==> src/rtl/controller.sv <==
// controller: multi-cycle control FSM sequencing decode, execute, memory and writeback
module controller (
    input  logic       clk,
    input  logic       reset,
    input  logic [7:0] opcode,
    input  logic       op,
    input  logic       zero,
    output logic [7:0] ir,
    output logic [3:0] state,
    output logic       busy,
    output logic       done,
    output logic       halted,
    output logic [3:0] alu_op,
    output logic [1:0] src_a,
    output logic [1:0] src_b,
    output logic [1:0] dst,
    output logic       reg_we,
    output logic       wb_sel,
    output logic       mem_rd,
    output logic       mem_wr,
    output logic       addr_sel,
    output logic       pc_inc,
    output logic       pc_load
);
    typedef enum logic [3:0] {
        IDLE = 4'd0, DECODE = 4'd1, EXEC = 4'd2, WB = 4'd3, MEM_RD = 4'd4,
        MEM_WR = 4'd5, BRANCH = 4'd6, DONE = 4'd7, HALT = 4'd8
    } state_t;
    state_t cur, nxt;
    logic branch_taken;
    logic [3:0] cls;
    logic taken;
    assign cls = ir[7:4];
    assign taken = cls == 4'hD || zero;
    always_ff @(posedge clk) begin
        if (reset) begin
            cur <= IDLE;
            ir <= 8'h00;
            branch_taken <= 1'b0;
        end else begin
            cur <= nxt;
            if (cur == IDLE && op) ir <= opcode;
            branch_taken <= cur == BRANCH && taken;
        end
    end
    always_comb begin
        nxt = cur;
        case (cur)
            IDLE:   nxt = op ? DECODE : IDLE;
            DECODE: nxt = cls <= 4'h9 ? EXEC : cls <= 4'hB ? MEM_RD : cls == 4'hC ? MEM_WR :
                          cls <= 4'hE ? BRANCH : HALT;
            EXEC:   nxt = cls == 4'h0 ? DONE : WB;
            WB:     nxt = DONE;
            MEM_RD: nxt = WB;
            MEM_WR: nxt = DONE;
            BRANCH: nxt = DONE;
            DONE:   nxt = IDLE;
            default: nxt = HALT;
        endcase
    end
    assign state    = cur;
    assign busy     = cur != IDLE && cur != HALT;
    assign done     = cur == DONE;
    assign halted   = cur == HALT;
    // memory and branch states address through the rs field instead of rd
    assign src_a    = !busy ? 2'd0 :
                      (cur == MEM_WR || cur == BRANCH || (cur == MEM_RD && cls == 4'hB)) ? ir[1:0] : ir[3:2];
    assign src_b    = !busy ? 2'd0 : cur == MEM_WR ? ir[3:2] : ir[1:0];
    assign dst      = busy ? ir[3:2] : 2'd0;
    assign alu_op   = (cur == EXEC || (cur == WB && cls <= 4'h9)) ? cls : 4'h0;
    assign reg_we   = cur == WB;
    assign wb_sel   = cur == WB && cls >= 4'hA;
    assign mem_rd   = cur == MEM_RD;
    assign mem_wr   = cur == MEM_WR;
    assign addr_sel = (cur == MEM_RD && cls == 4'hB) || cur == MEM_WR;
    assign pc_inc   = (cur == MEM_RD && cls == 4'hA) || (cur == DONE && !branch_taken);
    assign pc_load  = cur == BRANCH && taken;
endmodule

==> config.mk <==
export PLATFORM = asap7
export DESIGN_NAME = controller
export DESIGN_NICKNAME = d
export VERILOG_FILES = /design/src/rtl/controller.sv
export SDC_FILE = /design/constraint.sdc
export NUM_CORES = 1
export LEC_CHECK = 0
export BUFFER_PORTS_ARGS = -buffer_cell BUFx2_ASAP7_75t_R
export CAP_MARGIN = 20
export CORE_ASPECT_RATIO = 2
export CORE_MARGIN = 1.5
export CORE_UTILIZATION = 30
export CORNER = BC
export CTS_CLUSTER_DIAMETER = 5
export DETAILED_ROUTE_END_ITERATION = 12
export SYNTH_ARGS = -nofsm -noshare
export SYNTH_HDL_FRONTEND = slang
export SYNTH_SLANG_ARGS = --single-unit
==> constraint.sdc <==
# times in ps, capacitances in fF
create_clock -name clk -period 190 [get_ports clk]
set_clock_uncertainty 5 [all_clocks]
set_input_delay 38 -clock clk [delete_from_list [all_inputs] [get_ports clk]]
set_output_delay 38 -clock clk [all_outputs]
set_load 5 [all_outputs]
# Word-level counts from Yosys, hierarchy flattened
# Index checks and enable logic that the tools add are counted.
[totals]
register_bits = 13
word_cells = 52
[classes]
n_lt_le_gt_ge = 4
n_eq_ne = 13
n_mux = 13
n_reduce_logical = 19
[ops]
columns = ["op", "n"]
rows = [
  ["$pmux W4 S6", 1],
  ["$eq A4 B4 Y1 const B", 5],
  ["$mux W4", 5],
  ["$eq A4 B3 Y1 const B", 4],
  ["$le A4 B4 Y1 const B", 3],
  ["$mux W2", 5],
  ["$eq A4 B2 Y1 const B", 2],
  ["$logic_and A1 B1 Y1", 8],
  ["$logic_not A4 Y1", 2],
  ["$logic_or A1 B1 Y1", 6],
  ["$eq A4 B1 Y1 const B", 1],
  ["$ge A4 B4 Y1 const B", 1],
  ["$ne A4 B4 Y1 const B", 1],
  ["$reduce_bool A4 Y1", 1],
  ["$mux W3", 1],
  ["$reduce_or A3 Y1", 1],
  ["$logic_not A1 Y1", 1],
  ["$mux W1", 1],
]

# Depth between registers and ports, before layout
# Gate-level depths: netlist of the first run.
[depth]
ltp_word = 6
ltp_mapped = 6

# Least setup slack after synthesis of the first run
# OpenSTA, ideal clock, no wires.
[synth_path]
path_kind = "flip-flop to output port"
from = "reg cur[1] (netlist: state[1])"
to = "out addr_sel"
arrival_time_ps = 146.2
required_ps = 147.0
slack_ps = 0.8
path_stages_with_launch = 6
path_buffers = 1
path_cell_list = "DFFHQNx1 -> BUFx6f -> INVx4 -> OR4x2 -> INVx2 -> AO21x2"
[synth_via]
word_cells_on_any_way = 4
classes_between = "eq/ne (2); reduce/logical (2)"
[synth_rtl]
columns = ["item", "line", "rtl"]
rows = [
  ["from (decl)", "29", "state_t cur, nxt;"],
  ["from (signal assigned)", "41", "cur <= nxt;"],
  ["$eq A4 B3 Y1", "n/a", ""],
  ["net mem_wr", "20", "output logic mem_wr,"],
  ["$logic_or A1 B1 Y1", "75", "assign addr_sel = (cur == MEM_RD && cls == 4'hB) || cur == MEM_WR;"],
  ["to (decl)", "21", "output logic addr_sel,"],
]
# The timed path passes the listed nets, and every way through them passes these cells.

# Worst setup path after layout of the first run
[layout_path]
from = "reg cur[1] (netlist: state[1])"
to = "out src_b[1]"
[layout_via]
elab_chain_cells = 3
word_cells_on_any_way = 6
classes_between = "eq/ne (2); mux (2); reduce/logical (2)"
[layout_lines]
columns = ["item", "line", "rtl"]
rows = [
  ["$eq A4 B3 Y1 (tied with other cells)", "68", "assign src_b = !busy ? 2'd0 : cur == MEM_WR ? ir[3:2] : ir[1:0];"],
  ["$mux W2 / $logic_and A1 B1 Y1 (equally long branches)", "68, 62", ""],
  ["$mux W2 (*)", "68", ""],
  ["to (decl)", "15", "output logic [1:0] src_b,"],
]
# Mark *: on every way between the ends. The rest lies on a longest branch, timed or not.

==> results of run 1 <==
## sequential cells by signal, summed over array words and instances (netlist names)
signal / count
ir: 8
branch_taken: 1
state: 4
## worst max-delay path: stages (launching register included)
cell and delay (ps):
DFFHQNx1 45, BUFx6f 18, INVx4 5, OR4x2 38, NAND2x1 10, OA211x2 22, BUFx6f 14
## placed cells by master (no fill, tap or decap), types with 2 or more instances in the layout
| cell type | instances |
|---|---|
| BUFx3 | 34 |
| BUFx2 | 28 |
| BUFx6f | 16 |
| AO21x1 | 13 |
| OA211x2 | 12 |
| DFFHQNx1 | 12 |
| INVx1 | 11 |
| AND3x1 | 6 |
| INVx2 | 5 |
| NOR2x1 | 5 |
| OA21x2 | 5 |
| NAND2x1 | 4 |
| AND2x4 | 4 |
| NOR2x2 | 3 |
| AND5x2 | 3 |
| OR3x1 | 3 |
| AND4x1 | 3 |
| OR2x6 | 2 |
| NAND3x1 | 2 |
| NAND2x2 | 2 |
## cells in the mapped netlist, types with 3 or more instances
cell      instances
INVx1            11
AND3x1            6
OA211x2          12
BUFx4f            4
OA21x2            5
NAND2x1           4
AND4x1            4
AND2x4            3
AO21x1           13
NOR2x1            7
INVx2             5
OR3x1             3
DFFHQNx1         13
AND5x1            4
BUFx6f            4
## final cells by class
| class | count | area share |
|---|---|---|
| clock buffers | 4 | 0.0123 |
| inverters | 18 | 0.0406 |
| multi-input cells | 79 | 0.400 |
| flip-flops and latches | 13 | 0.161 |
| well taps | 72 | 0.0886 |
| repair buffers | 74 | 0.298 |
## through the flow
stage	power [W]	TNS, ps	cells	hold slack, ps
floorplan	0.000739	0	122	44.1
global placement	0.000858	-4.31	246	55.4
detailed placement	0.000863	-8.92	246	55.5
CTS	0.000997	-425	255	20.0
global route	0.00107	-536	260	18.4
finish	0.00103	-431	260	20.1
## timing repair
| item | in CTS | in global routing |
|---|---|---|
| resized for setup | 44 | 8 |
| endpoints found under the hold margin | 0 | 0 |
| setup endpoints to repair | 19 | 20 |
| setup buffers | 5 | 5 |
| gates cloned | 0 | 0 |
| pin swaps | 15 | 14 |
## cell families after synthesis
group | count (synthesis) | synth area share
buf+inv | 30 | 0.157
xor+xnor | 2 | 0.0226
compound gates | 35 | 0.262
simple gates | 42 | 0.302
flops | 13 | 0.256
## where the power goes
part	internal, W	switching, W
Sequential	0.000164	0.0000305
Combinational	0.000375	0.000399
Clock	0.0000280	0.0000352
Total	0.000567	0.000465
## how the worst max path moves through the flow
| stage | cells after the start | end | slack [ps] | from |
|---|---|---|---|---|
| floorplan | 5 | addr_sel | 0.8 | state[1] |
| global placement | 6 | src_b[0] | -2 | state[1] |
| detailed placement | 6 | src_b[0] | -4 | state[1] |
| CTS | 6 | src_b[0] | -39 | state[1] |
| global route | 6 | src_b[1] | -44 | state[1] |
| finish | 6 | src_b[1] | -38 | state[1] |
## routing by layer
layer / wire [µm] / up-vias / share of wire
M1: - / 552 / -
M2: 115 / 722 / 0.27
M3: 250 / 63 / 0.59
M4: 30 / 31 / 0.071
M5: 29 / 0 / 0.068
M6: 0 / 0 / 0
M7: 0 / - / 0
==> flow_summary.ini, run 1 <==
[power_and_ir_drop]
p_leak_nw = 17.4
ir_worst_vdd_mv = 13.2
power_density_nw_per_um2 = 43500

[global_routing]
grt_pass1_wl_um = 649
grt_pass1_vias = 1410
grt_max_degree = 12
grtUsagem2 = 0.0739
use_m4 = 0.0183
use_m3 = 0.125
grt.busiest_layer = M3
track_usage = 0.0501
grt_overflow = 0

[die]
dieArea_um2 = 103
die_y_um = 12.9
rows = 36
ios = 44
die_width_um = 7.97
start_util = 0.310
coreArea_um2 = 47.8

[clocking]
clk_pin_slew_ps = 18
clock_latency_ps = 31
cts_made_buffers = 3
postCtsHoldBufs = 0
cts-root-buf = BUFx2
htree_levels = 1
clk_path_buf_depth = 2
cts_tree = built
clkSinkCount = 13

[outcome]
outcome = finished with violations
violations = negative setup slack

[sta]
tightest_slew_ps = 49.0
fin_crit_ps = 228
finalCritPeriodShare = 1.20
finalSetupViolCount = 18
rsz0062_at_grt = true
fin_ws_ps = -38.1
drv_slew = 0
slew_headroom = 0.847
finalHoldViolations = 0
fmax_ghz = 4.38

[drt]
via_per_inst = 5.26
drt-initial-drc-count = 5
totalWireLength_um = 425
dr_total_vias = 1368
drtAntennaViolNets = 0
first_pass_iters = 3
drc = 0
wl_per_cell_um = 1.63

[cells_and_area]
syn2layout_area_growth_pct = 60.0
final_cell_area_um2 = 23.7
diodes = 0
nets = 201
seq_area_um2 = 3.81
fill_cells = 269
multi_input_area_um2 = 9.49
drive_gt1_frac = 0.665
utilization = 0.496

[yosys]
synth.distinct_cells = 34
synth_top_area_cell = DFFHQNx1
synth_fp_nets = 134
ys_ff_latch = 13
ys_top_cells_by_area = DFFHQNx1 (26%), OA211x2 (9.4%), AO21x1 (7.7%)
syn_avg_cell_area_um2 = 0.121
synth_flop_cell = DFFHQNx1
async_flop_share = 0
syn_area_um2 = 14.8
ys_seq_area_frac = 0.256
synth_warnings = 1
synthCells = 122
yosysTopAreaCellShare = 0.256

[worst_hold_path]
min_from = opcode[5]
min_path_cells = 2
whs_endpoint = ir[5]
hold_class = in2reg

[setup_path]
required_ps = 147
worstSetupStartpointType = flip-flop
crit_type = reg2out
r2r_slack_ps = 15
crit_fanout = 6
crit-reg2reg-launch = state[3]
critPathCaptureType = output port
worstReg2RegEnd = state[0]
reg2regPathDepth = 6
arrival_ps = 185

[placement]
placed_area_um2 = 20.7
hpwl_um = 351
port_buffers = 43
place_congestion = 0.528
dp_slack_ps = -4.46

[flow_run]
drv_cap = 0
Power figures use the tool's default switching activity.
==> run 2: changes to the inputs <==
- GPL_TIMING_DRIVEN: default -> 0
==> run 2 against run 1 <==
  * Total power grew 11%
  * Clock power is 3% lower
  * The run still ends with negative setup slack unresolved
  * Wire length rose by 1.4%
  * Die area is the same
  * Non-clock buffer count up 8
==> flow_summary.ini, run 2 (synthesis results as in run 1) <==
[drt]
wl_per_cell_um = 1.60
wl_m4_um = 27
via_per_inst = 5.23
drc = 0
dr_total_vias = 1406
drtAntennaViolNets = 0
wl_m2_um = 122
first_pass_iters = 3
m3_length_um = 260
totalWireLength_um = 431
drt-initial-drc-count = 38

[clocking]
clk_pin_slew_ps = 18
cts_tree = built
cts-root-buf = BUFx2
htree_levels = 1
clock_latency_ps = 31
clkSinkCount = 13
cts_made_buffers = 3
clk_path_buf_depth = 2

[cells_and_area]
syn2layout_area_growth_pct = 67.5
nets = 210
drive_gt1_frac = 0.675
mostFrequentLayoutCells = BUFx3 (32), BUFx2 (28), BUFx6f (25)
layout_commonest_cell = BUFx3
fill_cells = 282
largest_reg_flops = 8
top_register = ir
utilization = 0.520
diodes = 0

[flow_run]
drv_cap = 0

[setup_path]
required_ps = 147
critPathCaptureType = output port
crit_type = reg2out
crit_fanout = 6
worstSetupStartpointType = flip-flop
reg2regPathDepth = 9
arrival_ps = 182

[global_routing]
grt_pass1_vias = 1469
grt_max_degree = 11
track_usage = 0.0527
grt_overflow = 0
grt_pass1_wl_um = 681

[sta]
finalSetupViolCount = 27
finalCritPeriodShare = 1.19
drv_slew = 0
tightest_slew_ps = 35.5
rsz0062_at_grt = true
slew_headroom = 0.889
fmax_ghz = 4.44
setup-tns-final_ps = -540
fin_ws_ps = -35.3
fin_crit_ps = 225
finalHoldViolations = 0

[placement]
hpwl_um = 333
place_congestion = 0.545
port_buffers = 42

[power_and_ir_drop]
power_density_nw_per_um2 = 46200
ir_worst_vdd_mv = 11.8
p_leak_nw = 19.2

[die]
coreArea_um2 = 47.8
ios = 44
die_y_um = 12.9
die_width_um = 7.97
start_util = 0.310
dieArea_um2 = 103
rows = 36

[outcome]
violations = negative setup slack
outcome = finished with violations

[worst_hold_path]
hold_class = in2reg
min_path_cells = 2
-- run 2: cell types whose count changed in the layout (fill, tap and decap cells not counted), sizes merged --
cell and delta:
BUF +8, NAND2 +1
-- run 2: routing by layer --
metal,vias to the layer above,share of wire,GRT usage
M5,0,0.049,0.0197
M1,572,-,-
M3,68,0.60,0.130
M4,31,0.063,0.0179
M2,735,0.28,0.0826
M7,-,0,0
M6,0,0,0
-- run 2: path summary, 6_finish.rpt --
kind | slack (ps) | endpoint | start
min reg2reg | 52 | state[3] | state[3]
max | -35 | src_b[0] | state[1]
max reg2reg | -11 | ir[3] | state[1]
min | 20 | ir[5] | opcode[5]
-- run 2: layout make-up --
cell class | instances | area, µm² | area share
plain buffers | 11 | 1.46 | 0.0588
clock buffers | 4 | 0.292 | 0.0118
inverters | 18 | 0.991 | 0.0400
multi-input cells | 80 | 9.33 | 0.376
flip-flops and latches | 13 | 3.79 | 0.153
well taps | 72 | 2.10 | 0.0846
repair buffers | 71 | 6.85 | 0.276
-- run 2: where the power goes --
part           leakage, nW   total, W  internal (W)  switching, W
combinational         16.9   0.000904      0.000465      0.000440
sequential            2.11   0.000181      0.000163     0.0000182
clock                0.174  0.0000615     0.0000280     0.0000335
-- run 2: through the flow --
step / cells / total power, W / hold slack [ps] / setup WS, ps / area (µm²)
after CTS: 264 / 0.00112 / 20.2 / -36.3 / 24.3
after global routing: 269 / 0.00118 / 19.8 / -40.1 / 24.8
final: 269 / 0.00115 / 20.2 / -35.3 / 24.8
after global placement: 236 / 0.000853 / 52.9 / -12.4 / 20.0
after detailed placement: 236 / 0.000859 / 53.9 / -13.6 / 20.0
after floorplan: 122 / 0.000739 / 44.1 / 0.835 / 14.8
-- run 2: what timing repair did --
item                       CTS  global route
resized for setup           61             5
pin swaps                   19             2
gates cloned                 0             2
setup buffers               25             3
setup endpoints to repair   20            29
hold buffers                 0             0
-- run 2: critical path, stage by stage, from the launching register on --
cell	delay, ps
DFFHQNx1	43
BUFx6f	17
INVx4	5
OR4x2	37
NAND2x1	10
OA211x2	22
BUFx6f	14
==> run 3: changes to the inputs <==
- CORE_UTILIZATION: 30 -> 40
- HOLD_SLACK_MARGIN: default -> 2.0
- PLACE_DENSITY: default -> 0.68
==> run 3 against run 2 <==
  * The run still ends with negative setup slack unresolved
  * First-iteration DRC count decreased by 68%
  * Setup slack got worse by 2.1 ps
  * Cell count decreased by 5.2%
  * Sequential power about the same
  * Combinational power decreased by 2.8%
  * Die area decreased by 18%
  * Total power decreased by 2.2%
  * Fmax decreased by 0.94%
  * Via count decreased by 1.4%
  * Register-to-register slack improved by 31 ps
  * Global-route usage increased by 0.56 points
  * Critical endpoint is now src_b[1]
  * Highest routed layer unchanged
==> flow_summary.ini, run 3 (synthesis results as in run 1) <==
[setup_path]
r2r_slack_ps = 20
reg2regPathDepth = 7
arrival_ps = 184
worstReg2RegEnd = state[1]
worstSetupStartpointType = flip-flop
critPathCaptureType = output port
required_ps = 147
startpoint = state[1]
crit_type = reg2out
crit-reg2reg-launch = state[0]
crit_fanout = 6

[cells_and_area]
nets = 206
largest_reg_flops = 8
utilization = 0.675
drive_gt1_frac = 0.663
top_register = ir
final_cell_area_um2 = 24.1
multi_input_area_um2 = 9.19
seq_area_um2 = 3.79
diodes = 0
mostFrequentLayoutCells = BUFx2 (28), BUFx3 (28), BUFx6f (24)
syn2layout_area_growth_pct = 62.7
fill_cells = 220

[drt]
first_pass_iters = 2
via_per_inst = 5.44
dr_total_vias = 1387
totalWireLength_um = 392
drtAntennaViolNets = 0
drc = 0
drt-initial-drc-count = 12
wl_per_cell_um = 1.54

[worst_hold_path]
min_path_cells = 2
whs_endpoint = ir[5]
hold_class = in2reg
min_from = opcode[5]

[sta]
slew_headroom = 0.892
finalCritPeriodShare = 1.20
tightest_slew_ps = 34.6
fin_crit_ps = 227
rsz0062_at_grt = true
finalSetupViolCount = 18
fmax_ghz = 4.40
finalHoldViolations = 0
drv_slew = 0
fin_ws_ps = -37.4

[power_and_ir_drop]
power.total_w = 0.00112
ir_worst_vdd_mv = 11.3
p_leak_nw = 18.7
power_density_nw_per_um2 = 46600

[placement]
placed_area_um2 = 19.7
hpwl_um = 314
port_buffers = 42
place_congestion = 0.530
dp_slack_ps = -13.7

[clocking]
cts-root-buf = BUFx2
clkSinkCount = 13
cts_made_buffers = 3
clk_path_buf_depth = 2
htree_levels = 1
cts_tree = built
postCtsHoldBufs = 0
clock_latency_ps = 31
clk_pin_slew_ps = 18

[die]
start_util = 0.415
ios = 44
die_y_um = 11.6
rows = 31
coreArea_um2 = 35.7
die_width_um = 7.30
dieArea_um2 = 84.8

[outcome]
outcome = finished with violations
violations = negative setup slack

[global_routing]
grt_pass1_vias = 1428
grt_overflow = 0
grt_pass1_wl_um = 637
grt_max_degree = 11
track_usage = 0.0584

[flow_run]
drv_cap = 0
-- run 3: cell types whose count changed in the layout (fill, tap and decap cells not counted) --
cell     before  now
BUFx6f       25   24
NOR2x2        4    3
BUFx3        32   28
NOR2x1        4    5
INVx1         9   10
BUFx4f        1    3
INVx2         7    6
NAND2x1       4    3
-- run 3: power by group --
group	leakage (nW)	internal (W)	switching, W	total (W)
registers	2.11	0.000163	0.0000183	0.000181
logic	16.5	0.000453	0.000426	0.000879
clock network	0.174	0.0000280	0.0000344	0.0000624
-- run 3: final cells by class --
class,instances,share of cell area
Multi-Input combinational cell,79,0.381
Timing Repair Buffer,68,0.273
Inverter,18,0.0405
Clock buffer,4,0.0121
Buffer,11,0.0605
Tap cell,62,0.0750
Sequential cell,13,0.157
-- run 3: metal layers --
layer	share of wire	vias up	track usage	wire, µm
M2	0.29	700	0.0933	114
M1	-	562	-	-
M4	0.094	31	0.0264	37
M5	0.054	0	0.0221	21
M6	0	0	0	0
M7	0	-	0	0
M3	0.56	94	0.137	218
-- run 3: stage by stage --
step,hold WS (ps),cells,TNS (ps)
floorplan,44.1,122,0
finish,20.5,255,-425
detailed placement,52.6,226,-46.2
CTS,20.2,252,-397
global placement,52.5,226,-39.6
global route,19.0,255,-525
-- run 3: critical path: stages, from the launching register on --
cell and delay [ps]:
DFFHQNx1 43, BUFx6f 17, INVx4 5, OR4x2 37
NAND2x1 13, OA211x2 21, BUFx6f 14
-- run 3: worst max path at each step --
| stage | end | cells after the start | slack, ps |
|---|---|---|---|
| after floorplan | addr_sel | 5 | 0.8 |
| after global routing | src_b[1] | 6 | -43 |
| after CTS | src_b[1] | 6 | -37 |
| final | src_b[1] | 6 | -37 |
| after global placement | src_b[0] | 6 | -11 |
| after detailed placement | src_b[0] | 6 | -14 |
-- run 3: repair_timing --
item,CTS,global route
pin swaps,18,5
gates resized for setup,52,12
setup buffers,23,3
endpoints found under the setup margin,20,20
